==> src/rtl/demux14_pkg.sv <==
// Shared types and constants for the demux14 TDM receive path.
package demux14_pkg;

  localparam int unsigned NUM_CH = 4;
  localparam int unsigned SLOT_W = 2;

  typedef enum logic {
    HUNT,
    RECV
  } state_t;

  localparam logic [SLOT_W-1:0] LAST_SLOT = 2'd3;

endpackage

==> src/rtl/demux14_slot_ctr.sv <==
// Framing FSM and slot counter for the demux14 receiver.
// Emits store/complete strobes for the datapath and a registered sync_err pulse.
module demux14_slot_ctr
  import demux14_pkg::*;
(
  input  logic              clk,
  input  logic              rst_n,
  input  logic              in_valid,
  input  logic              in_sof,
  output logic [SLOT_W-1:0] slot,
  output logic              store_en,
  output logic              frame_done,
  output logic              sync_err
);

  state_t state;

  // Strobes are combinational so the datapath captures on the same edge as the FSM advances.
  always_comb begin
    store_en   = in_valid && (in_sof || (state == RECV));
    frame_done = in_valid && !in_sof && (state == RECV) && (slot == LAST_SLOT);
  end

  always_ff @(posedge clk or negedge rst_n) begin
    if (!rst_n) begin
      state    <= HUNT;
      slot     <= '0;
      sync_err <= 1'b0;
    end else begin
      sync_err <= 1'b0;
      if (in_valid) begin
        if (in_sof) begin
          sync_err <= (state == RECV);
          slot     <= SLOT_W'(1);
          state    <= RECV;
        end else if (state == RECV) begin
          if (slot == LAST_SLOT) begin
            slot  <= '0;
            state <= HUNT;
          end else begin
            slot <= slot + SLOT_W'(1);
          end
        end
      end
    end
  end

endmodule

==> src/rtl/demux14_tdm_rx.sv <==
// Receive end of the 4:1 TDM link: shadow-buffers one frame and presents a..d together.
// Optional DEMUX14_ERRCNT_EN adds a saturating 8-bit sync-error counter output err_cnt.
module demux14_tdm_rx
  import demux14_pkg::*;
#(
  parameter int unsigned WIDTH = 8
) (
  input  logic              clk,
  input  logic              rst_n,
  input  logic              in_valid,
  input  logic              in_sof,
  input  logic [WIDTH-1:0]  in_data,
  output logic [WIDTH-1:0]  a,
  output logic [WIDTH-1:0]  b,
  output logic [WIDTH-1:0]  c,
  output logic [WIDTH-1:0]  d,
  output logic              out_valid,
  output logic [SLOT_W-1:0] slot,
`ifdef DEMUX14_ERRCNT_EN
  output logic [7:0]        err_cnt,
`endif
  output logic              sync_err
);

  logic              store_en;
  logic              frame_done;
  logic [SLOT_W-1:0] wr_idx;
  logic [WIDTH-1:0]  shadow0, shadow1, shadow2;

  demux14_slot_ctr u_slot_ctr (
    .clk        (clk),
    .rst_n      (rst_n),
    .in_valid   (in_valid),
    .in_sof     (in_sof),
    .slot       (slot),
    .store_en   (store_en),
    .frame_done (frame_done),
    .sync_err   (sync_err)
  );

  // An SOF always lands in slot 0, whatever slot the counter currently expects.
  always_comb wr_idx = in_sof ? '0 : slot;

  always_ff @(posedge clk or negedge rst_n) begin
    if (!rst_n) begin
      shadow0   <= '0;
      shadow1   <= '0;
      shadow2   <= '0;
      a         <= '0;
      b         <= '0;
      c         <= '0;
      d         <= '0;
      out_valid <= 1'b0;
    end else begin
      out_valid <= frame_done;
      if (frame_done) begin
        a <= shadow0;
        b <= shadow1;
        c <= shadow2;
        d <= in_data;
      end else if (store_en) begin
        case (wr_idx)
          2'd0:    shadow0 <= in_data;
          2'd1:    shadow1 <= in_data;
          2'd2:    shadow2 <= in_data;
          default: ;
        endcase
      end
    end
  end

`ifdef DEMUX14_ERRCNT_EN
  always_ff @(posedge clk or negedge rst_n) begin
    if (!rst_n) begin
      err_cnt <= '0;
    end else if (sync_err && (err_cnt != '1)) begin
      err_cnt <= err_cnt + 8'd1;
    end
  end
`endif

endmodule

==> config.mk <==
export PLATFORM = asap7
export DESIGN_NAME = demux14_tdm_rx
export DESIGN_NICKNAME = d
export VERILOG_FILES = /design/src/rtl/demux14_pkg.sv /design/src/rtl/demux14_slot_ctr.sv /design/src/rtl/demux14_tdm_rx.sv
export SDC_FILE = /design/constraint.sdc
export NUM_CORES = 1
export LEC_CHECK = 0
export ABC_AREA = 1
export BUFFER_PORTS_ARGS = -buffer_cell BUFx4_ASAP7_75t_R
export CAP_MARGIN = 20
export CORE_ASPECT_RATIO = 2
export CORE_MARGIN = 1.2
export CORE_UTILIZATION = 30
export CORNER = TC
export CTS_BUF_LIST = BUFx16f_ASAP7_75t_R
export DETAILED_ROUTE_END_ITERATION = 10
export PLACE_DENSITY = 0.48
export SLEW_MARGIN = 10
export SYNTH_ARGS = -nofsm -noshare
export SYNTH_HDL_FRONTEND = slang
export SYNTH_SLANG_ARGS = --single-unit
==> constraint.sdc <==
# times in ps, capacitances in fF
create_clock -name clk -period 530 [get_ports clk]
set_input_delay 0 -clock clk [delete_from_list [all_inputs] [get_ports clk]]
set_output_delay 0 -clock clk [all_outputs]
set_load 0.5 [all_outputs]
* Yosys cells after proc, flatten, opt, wreduce, memory -nomap -nowiden
Cells that the tools add are included.
** Storage, ports and cells
- Output and inout port bits :: 36
- Word-level logic and storage cells :: 37
- Register bits :: 61
- Input bits :: 12
** Cells by class
- Muxes and demuxes :: 9
- Equality and inequality tests :: 3
- Bitwise operators :: 1
- Reduce and logical (&&, ||, !) cells :: 12
- $add $sub $neg :: 1
** Operators with widths (count)
- AND reduction 3 bit :: 3
- two-way mux 2 bit :: 4
- two-way mux 1 bit :: 5
- equality test 2 bit, second input constant :: 2
- logical AND 1 bit :: 4
- adder 2 x 1 -> 2 bit, second input constant :: 1
- equality test 2 x 1 -> 1 bit, second input constant :: 1
- zero test 2 bit :: 1
- AND reduction 2 bit :: 1
- nonzero test 2 bit :: 1
- zero test 1 bit :: 1
- logical OR 1 bit :: 1
- inverter 1 bit :: 1

* Depth between registers and ports, before layout
Gate-level depths: netlist of run 1.
- Depth in word-level cells :: 6
- Depth in mapped cells :: 6
- Depth with buffers taken out :: 5

* Cells and area by module
Synthesis of run 1 repeated with hierarchy kept, for this count alone.
** Unflattened totals
- Cells, all modules :: 303
- Area, all modules :: 44.498 µm²
** By module, submodules not included
- demux14_tdm_rx :: seq. area each 21.608 µm², area an instance 41.130 µm², cells each 277, instances 1
- demux14_slot_ctr :: seq. area each 1.516 µm², area an instance 3.368 µm², cells each 26, instances 1

* Worst setup path before layout of run 1
OpenSTA, ideal clock, no wires.
- Path type :: register to register
- From :: register u_slot_ctr.state
- To :: register shadow1[0]
- Setup time :: 21.6 ps
- Arrival time :: 194.0 ps
- Cell stages (with the launch flop) :: 7
- Period minus slack after synthesis :: 215.6 ps
- Required time :: 508.4 ps
- Slack :: 314.4 ps
- Cells stage by stage :: DFFASRHQNx1 INVx1 OAI21x1 BUFx6f BUFx6f NOR3x1 NOR2x2
** On the way
- Word-level cells in the longest chain between the ends :: 4
- Elaborated cells on any way between the ends :: 6
- Those cells by class :: bitwise (1); reduce/logical (5)
** Ends and longest elaborated chain
- start, declared :: line demux14_slot_ctr.sv:16 : state_t state;
- start signal, assigned :: line demux14_slot_ctr.sv:26 : state <= HUNT;
- start signal, assigned :: line demux14_slot_ctr.sv:35 : state <= RECV;
- start signal, assigned :: line demux14_slot_ctr.sv:39 : state <= HUNT;
- logical AND 1 bit (2 in a row) :: line demux14_slot_ctr.sv:21 : frame_done = in_valid && !in_sof && (state == RECV) && (slot == LAST_SLOT);
- inverter 1 bit (no source line)
- AND reduction 3 bit (no source line) (*)
- end signal, assigned :: line demux14_tdm_rx.sv:64 : 2'd1: shadow1 <= in_data;
- end, declared :: line demux14_tdm_rx.sv:28 : logic [WIDTH-1:0] shadow0, shadow1, shadow2;
Every way passes the cells marked *; elsewhere a longest branch is shown, timed or not.
A chain may end at the register's enable or synchronous reset.

* Worst setup path after layout of run 1
- From :: register u_slot_ctr.slot[0]
- To :: register d[7]
** On the way
- Word-level cells in the longest chain between the ends :: 2
** Ends and longest elaborated chain
- start, declared :: line demux14_slot_ctr.sv:10 : output logic [SLOT_W-1:0] slot,
- start signal, assigned :: line demux14_slot_ctr.sv:41 : slot <= slot + SLOT_W'(1);
- equality test 2 bit :: line demux14_slot_ctr.sv:21
- logical AND 1 bit :: line demux14_slot_ctr.sv:21
- end signal, assigned :: line demux14_tdm_rx.sv:60 : d <= in_data;
- end, declared :: line demux14_tdm_rx.sv:16 : output logic [WIDTH-1:0] d,
Every way passes these cells.

==> results of run 1 <==
-- power by group --
part | leakage, uW | switching, uW | total [uW] | internal, uW
Sequential | 0.0107 | 21.4 | 241 | 220
Clock | 0.00483 | 60.6 | 178 | 118
Combinational | 0.0257 | 175 | 315 | 140
-- Yosys cell counts, types with 2 or more instances --
cell / number
DFFASRHQNx1: 61
BUFx2: 8
NOR3x1: 26
INVx1: 59
BUFx3: 9
BUFx6f: 11
INVx3: 3
OAI21x1: 35
NAND2x2: 32
NAND2x1: 5
AOI21x1: 26
NOR2x1: 7
NAND3x1: 32
NOR2x2: 22
INVx2: 2
-- worst max path at each step --
stage                                   startpoint                endpoint  slack (ps)  depth (start not counted)
floorplan             u_slot_ctr.state$_DFFE_PN0P_  shadow1[0]$_DFFE_PN0P_         314                          6
global placement    u_slot_ctr.slot[0]$_DFFE_PN0P_        b[3]$_DFFE_PN0P_         212                          4
detailed placement  u_slot_ctr.slot[0]$_DFFE_PN0P_        b[7]$_DFFE_PN0P_         208                          4
CTS                 u_slot_ctr.slot[0]$_DFFE_PN0P_        b[7]$_DFFE_PN0P_         211                          4
global route        u_slot_ctr.slot[0]$_DFFE_PN0P_        b[3]$_DFFE_PN0P_         197                          4
finish              u_slot_ctr.slot[0]$_DFFE_PN0P_        d[7]$_DFFE_PN0P_         207                          4
-- area by class of cell --
cell class,instances,area (um2)
Tie cell,61,2.67
Tap cell,140,4.08
Multi-Input combinational cell,189,26.0
Clock buffer,9,2.89
Timing Repair Buffer,64,6.08
Fill cell,900,113
Clock inverter,4,0.248
Sequential cell,61,23.1
Inverter,65,3.00
-- layer usage --
layer | global-route usage (%) | vias up | routed length (um)
M7 | 0 | - | 0
M6 | 0 | 0 | 0
M5 | 2.16 | 0 | 37
M4 | 1.64 | 35 | 46
M3 | 11.9 | 96 | 585
M2 | 8.74 | 1742 | 332
M1 | - | 1214 | -
-- logic make-up (layout without fill, tap and decap cells) --
| kind of cell | count (synthesis) | after routing | synth area share [%] |
|---|---|---|---|
| buf+inv | 94 | 142 | 11.3 |
| flops | 61 | 61 | 41.8 |
| compound gates | 63 | 63 | 13.3 |
| other cells | 1 | 61 | 0.0790 |
| simple gates | 126 | 126 | 33.6 |
-- sequential cells by signal, summed over array words and instances (netlist names), 2 cells and up --
register         count
b                    8
a                    8
c                    8
shadow1              8
u_slot_ctr.slot      2
shadow2              8
d                    8
shadow0              8
-- through the flow --
stage          worst slack [ps]  hold WS [ps]  cell area (um2)  power (uW)  util, %
6_report                    207          1.94             68.0         735     37.7
2_1_floorplan               314         -21.2             58.0         484        -
3_3_place_gp                212          26.8             63.9         560     35.4
4_1_cts                     211         0.877             68.0         745     37.7
3_5_place_dp                208          27.0             63.9         564     35.4
5_1_grt                     197          2.52             68.0         767     37.7
-- layout by cell type, fill, tap and decap left out --
| cell type | instances |
|---|---|
| DFFASRHQNx1 | 61 |
| TIEHIx1 | 61 |
| INVx1 | 59 |
| BUFx4 | 47 |
| OAI21x1 | 35 |
| NAND2x2 | 32 |
| NAND3x1 | 32 |
| AOI21x1 | 26 |
| NOR3x1 | 26 |
| NOR2x2 | 22 |
| BUFx2 | 14 |
| BUFx16f | 9 |
| NOR2x1 | 7 |
| INVx2 | 5 |
| NAND2x1 | 5 |
| INVx3 | 4 |
| BUFx3 | 3 |
| INVx4 | 1 |
| AND3x1 | 1 |
| NOR3x2 | 1 |
| AO21x1 | 1 |
| AOI22x1 | 1 |
-- worst reg2reg max path: cells and delay by family (launching register included) --
kind,cells,stage delay (ps)
simple gates,3,155
flops,1,103
compound gates,1,44
==> reports/qor.txt, run 1 <==
Ports - 48
Starting Density - 30.6%
max cap viols - 0
first drt pass iteration count - 2
LEAKAGE - 0.0412 uW
CTS tree - built
setup_tns - 0 ps
row count - 70
Slowest Stage Delay on Critical Path - 103 ps
Post-Syn Area - 55.4 um2
syn avg cell area - 0.160 um2
CTS-repair resized insts - 0
clk buf depth - 2
Startpoint Class - register
Worst Hold Launch - in_valid
Hold WC Path Type - in -> reg
final clock skew - 3.45 ps
Worst R2R Path Depth - 4
top cells by area, synth - DFFASRHQNx1, NAND3x1, NAND2x2, NOR3x1, OAI21x1
Nets - 463
Top delay family on crit path - simple AND/OR/NAND/NOR gates
worst endpoint required time - 556 ps
die width - 12.0 um
DP HPWL - 726 um
RSZ-0062 raised after global routing - no
P&R area growth vs syn - 22.9%
leading area contributor after synthesis - DFFASRHQNx1
routed wire length per instance - 1.69 um
layout cell share with drive strength beyond 1 - 30.5%
ys flop type - DFFASRHQNx1
vias in the first global route - 3091
post-synth top area share - 41.8%
P per Cell Area - 10800 nW/um2
ant diodes - 0
Hold Fails Final Rpt - 0
first-pass GRT wire length - 1.63 mm
Async SR Flop Fraction - 100%
Placed Instances - 566
critical-path cell list - NOR2x2 -> NAND2x2 -> OAI21x1 -> NAND2x2
Worst Tran Pin Value - 242 ps
Final period util - 61.0%
antenna-violating nets left - 0
Post-Syn Instances - 345
post-synthesis sequential area ratio - 41.8%
largest net degree at the start of global routing - 55
detailed-route via count - 3087
WHS Endpoint - u_slot_ctr.sync_err$_DFF_PN0_
CP max FO - 33
grt total ovfl - 0
post-CTS setup buffer count - 0
die height - 21.6 um
Port Buffer Count - 47
H-tree Lvls - 3
status - completed
DIE AREA - 259 um2
Clock transition at path regs - 9 ps
Slew Limit Fails - 0
Slew headroom - 24.3%
DRC viols - 0
Worst Path Arrival - 349 ps
Distinct cells, synth - 22
# setup viols final - 0
Clock Sink Count - 61
Routability Congestion - 0.501
Tot GR Track Use - 5.07%
Yosys warnings - 1
most frequent CP cell - NAND2x2
Worst R2R Start - u_slot_ctr.slot[0]$_DFFE_PN0P_
DRT iter0 DRCs - 46
drt via density - 5.21
Seq cells post-synth - 61
VDD IR max - 2.59 mV
core region area - 181 um2
worst skew pair latency - 48 ps
CTS Buf Count - 9
non-filler instance count after layout - 593
RR Endpoint - d[7]$_DFFE_PN0P_
Max Freq - 3090 MHz
hold depth - 3
fin crit period - 323 ps
slowest CP cell - DFFASRHQNx1
flop-to-flop setup slack - 207 ps
Setup crit end kind - register
Clock Root Buffer - BUFx16f
CP bufs+invs - 0
CP Class - reg -> reg
drt total wl - 1.00 mm
# hold bufs at CTS - 14
Power figures use the tool's default switching activity.
==> inputs of run 2 (changes only) <==
Settings changed: PLACE_DENSITY 0.48 to 0.5.
Clock period 530 ps to 260 ps, I/O delays scaled along.
==> reports/qor.txt, run 2 (synthesis results as in run 1) <==
VDD IR max - 5.22 mV
Clock Sink Count - 61
Hold WC Path Type - in -> reg
Slowest Stage Delay on Critical Path - 77 ps
grt total ovfl - 0
# fillers - 893
Top Usage Layer GRT - M3
Starting Density - 30.6%
Setup crit end kind - register
DP HPWL - 778 um
FF/Latch Area - 23.1 um2
M2 Resource Use GR - 9.26%
Worst Tran Pin Value - 139 ps
critical-path cell list - INVx1 -> OAI21x1 -> BUFx6f -> NOR3x1 -> NOR2x2
die width - 12.0 um
slowest CP cell - DFFASRHQNx1
Final period util - 94.8%
setup_tns - 0 ps
Startpoint Class - register
Port Buffer Count - 47
final clock skew - 4.11 ps
DRT iter0 DRCs - 54
largest net degree at the start of global routing - 56
Slew Limit Fails - 0
most frequent cells in the layout - INVx1, DFFASRHQNx1, TIEHIx1, BUFx4, OAI21x1
max cap viols - 0
layout cell share with drive strength beyond 1 - 32.1%
Routability Congestion - 0.506
Ports - 48
DIE AREA - 259 um2
first drt pass iteration count - 3
row count - 70
CP Class - reg -> reg
detailed-route via count - 3125
first-pass GRT wire length - 1.67 mm
ant diodes - 0
M4 usage - 1.40%
P per Cell Area - 21900 nW/um2
grt M3 use - 12.1%
Max Freq - 4060 MHz
CTS tree - built
routed wire length per instance - 1.67 um
drt total wl - 1.02 mm
worst endpoint required time - 286 ps
CP max FO - 27
LEAKAGE - 0.0444 uW
drt via density - 5.15
DRC viols - 0
CTS Buf Count - 9
Final WS setup - 13.6 ps
vias in the first global route - 3166
flop-to-flop setup slack - 14 ps
RSZ-0062 raised after global routing - no
# setup viols final - 0
CP bufs+invs - 2
clk buf depth - 2
Top delay family on crit path - flip-flops
Clock Root Buffer - BUFx16f
fin crit period - 246 ps
multi-input logic area - 26.0 um2
Nets - 474
pre-CTS setup slack - 20.2 ps
Hold Fails Final Rpt - 0
P&R area growth vs syn - 26.1%
Slew headroom - 56.7%
H-tree Lvls - 3
Worst Path Arrival - 272 ps
status - completed
Clock transition at path regs - 10 ps
core region area - 181 um2
antenna-violating nets left - 0
Tot GR Track Use - 5.15%
die height - 21.6 um
worst skew pair latency - 48 ps
run 2: cell types whose count changed in the layout (fill, tap and decap cells not counted):
cell / change
INVx1: +2
BUFx6f: +11
INVx3: +2
INVx2: -1
run 2: where the power goes:
group | total, uW | internal (uW) | switching [uW]
combinational | 669 | 300 | 369
sequential | 484 | 448 | 35.8
clock | 376 | 244 | 132
total | 1530 | 992 | 537
run 2: worst min-delay path: cells and delay by family:
kind | cells | cell delay, ps
buffers and inverters | 2 | 43
AND/OR/NAND/NOR | 1 | 12
AO/OA/AOI/OAI | 1 | 11
run 2: area by class of cell:
cell class / count / area share (%)
Timing Repair Buffer: 75 / 11.0
Tap cell: 140 / 5.85
Clock inverter: 7 / 0.606
Tie cell: 61 / 3.82
Inverter: 65 / 4.30
Clock buffer: 9 / 4.13
Multi-Input combinational cell: 189 / 37.2
Sequential cell: 61 / 33.1
run 2: path summary, 6_finish.rpt:
check,start,endpoint,cells after the start
worst max-delay path,u_slot_ctr.state$_DFFE_PN0P_,shadow1[3]$_DFFE_PN0P_,5
worst min-delay path,in_valid,u_slot_ctr.state$_DFFE_PN0P_,4
worst max register to register,u_slot_ctr.state$_DFFE_PN0P_,shadow1[3]$_DFFE_PN0P_,5
worst min register to register,b[4]$_DFFE_PN0P_,b[4]$_DFFE_PN0P_,3
max in group asynchronous,rst_n,c[7]$_DFFE_PN0P_,4
min in group asynchronous,rst_n,d[7]$_DFFE_PN0P_,3
run 2: repair_timing:
| action | in CTS | in global routing |
|---|---|---|
| hold buffers | 14 | 0 |
| endpoints found under the hold margin | 95 | 0 |
| setup buffers | 0 | 0 |
| resized for setup | 0 | 0 |
run 2: routing by layer:
layer	part of all wire [%]	vias to the layer above	wire length (um)
M1	-	1239	-
M2	34	1761	344
M3	59	87	595
M4	4.2	38	43
M5	3.1	0	31
M6	0	0	0
M7	0	-	0
run 2: metrics by stage:
stage / utilization (%) / hold slack [ps] / instances / power [uW] / instance area (um2)
after floorplan: - / -21.2 / 405 / 986 / 58.0
after global placement: 36.3 / 26.7 / 577 / 1160 / 65.5
after detailed placement: 36.3 / 27.1 / 577 / 1170 / 65.5
after CTS: 38.7 / 4.29 / 607 / 1550 / 69.8
after global routing: 38.7 / 8.81 / 607 / 1590 / 69.8
final: 38.7 / 7.05 / 607 / 1530 / 69.8
==> inputs of run 3 (changes only) <==
Settings changed: CORE_UTILIZATION 30 to 25, PLACE_DENSITY 0.5 to 0.44.
==> reports/qor.txt, run 3 (synthesis results as in run 1) <==
status - completed
CP Class - reg -> reg
vias in the first global route - 3219
CTS tree - built
P&R area growth vs syn - 26.6%
antenna-violating nets left - 0
RSZ-0062 raised after global routing - no
LEAKAGE - 0.0439 uW
Nets - 475
die height - 23.4 um
Tot Pwr - 1530 uW
drt via density - 5.02
DP HPWL - 816 um
Clock transition at path regs - 10 ps
Hold Fails Final Rpt - 0
Slew headroom - 62.6%
ant diodes - 0
Routability Congestion - 0.533
hold slack - 6.11 ps
Tot GR Track Use - 4.75%
die width - 12.9 um
grt total ovfl - 0
first drt pass iteration count - 3
slowest CP cell - DFFASRHQNx1
clk buf depth - 2
Startpoint Class - register
routed wire length per instance - 1.75 um
flop-to-flop setup slack - 17 ps
largest net degree at the start of global routing - 46
Clock Sink Count - 61
CTS Buf Count - 9
row count - 77
worst endpoint required time - 288 ps
H-tree Lvls - 3
VDD IR max - 6.21 mV
first-pass GRT wire length - 1.76 mm
DRC viols - 0
fin crit period - 243 ps
Worst Path Arrival - 271 ps
most frequent cells in the layout - INVx1, DFFASRHQNx1, TIEHIx1, BUFx4, OAI21x1
setup_tns - 0 ps
Port Buffer Count - 47
P per Cell Area - 21800 nW/um2
DIE AREA - 303 um2
Final Cell Area - 70.1 um2
Worst Tran Pin Value - 120 ps
critical-path cell list - BUFx3 -> NOR2x2 -> NAND2x2 -> BUFx3 -> OAI21x1 -> NAND2x2
# fillers - 1068
Starting Density - 25.4%
worst skew pair latency - 47 ps
core region area - 218 um2
Slowest Stage Delay on Critical Path - 61 ps
# setup viols final - 0
Placement Cell Area - 65.7 um2
Hold WC Path Type - in -> async
CP max FO - 14
Ports - 48
Clock Root Buffer - BUFx16f
Setup crit end kind - register
DRT iter0 DRCs - 34
drt total wl - 1.09 mm
detailed-route via count - 3122
Max Freq - 4120 MHz
Final Core Density - 32.2%
Slew Limit Fails - 0
max cap viols - 0
post-CTS setup buffer count - 0
layout cell share with drive strength beyond 1 - 32.3%
Final period util - 93.5%
final clock skew - 2.98 ps
CTS-repair resized insts - 0
## run 3: power by group
group          leakage (uW)  total (uW)  switching, uW  internal (uW)
Combinational        0.0282         669            371            297
Sequential           0.0107         483           34.9            448
Clock               0.00499         376            132            244
Total                0.0439        1530            538            989
## run 3: metal layers
layer	wire length, um	vias to the layer above	GRT usage [%]	part of all wire [%]
M5	41	0	2.08	3.8
M7	0	-	0	0
M4	43	35	1.58	4.0
M6	0	0	0	0
M3	626	83	10.7	58
M2	377	1763	8.56	35
M1	-	1241	-	-
## run 3: cell type report
| type | instances | area [um2] | share of cell area (%) |
|---|---|---|---|
| timing repair buffer | 76 | 7.52 | 10.7 |
| tap | 154 | 4.49 | 6.41 |
| inverter | 65 | 3.00 | 4.29 |
| sequential | 61 | 23.1 | 33.0 |
| clock buffer | 9 | 2.89 | 4.12 |
| multi-input combinational | 189 | 26.0 | 37.0 |
| tie | 61 | 2.67 | 3.81 |
| clock inverter | 7 | 0.423 | 0.603 |
## run 3: timing repair
action / CTS / global route
endpoints found under the hold margin: 95 / 0
endpoints found under the setup margin: 0 / 0
hold buffers: 15 / 0
## run 3: metrics by stage
stage / setup WS [ps] / cells
2_1_floorplan: 44.4 / 405
3_3_place_gp: 24.9 / 591
3_5_place_dp: 19.6 / 591
4_1_cts: 21.9 / 622
5_1_grt: 14.0 / 622
6_report: 17.0 / 622
## run 3: final timing paths
kind,startpoint,endpoint,depth (start not counted)
min in group clk,in_valid,u_slot_ctr.state$_DFFE_PN0P_,4
max in group asynchronous,rst_n,shadow1[3]$_DFFE_PN0P_,4
hold reg to reg,d[1]$_DFFE_PN0P_,d[1]$_DFFE_PN0P_,3
hold / removal,rst_n,b[2]$_DFFE_PN0P_,3
setup / recovery,u_slot_ctr.slot[0]$_DFFE_PN0P_,c[3]$_DFFE_PN0P_,6
setup reg to reg,u_slot_ctr.slot[0]$_DFFE_PN0P_,c[3]$_DFFE_PN0P_,6
## run 3: critical path: cells and delay by family (launching register included)
| family | cells | cell delay [ps] |
|---|---|---|
| buf+inv | 2 | 73 |
| flops | 1 | 61 |
| compound gates | 1 | 22 |
| simple gates | 3 | 58 |
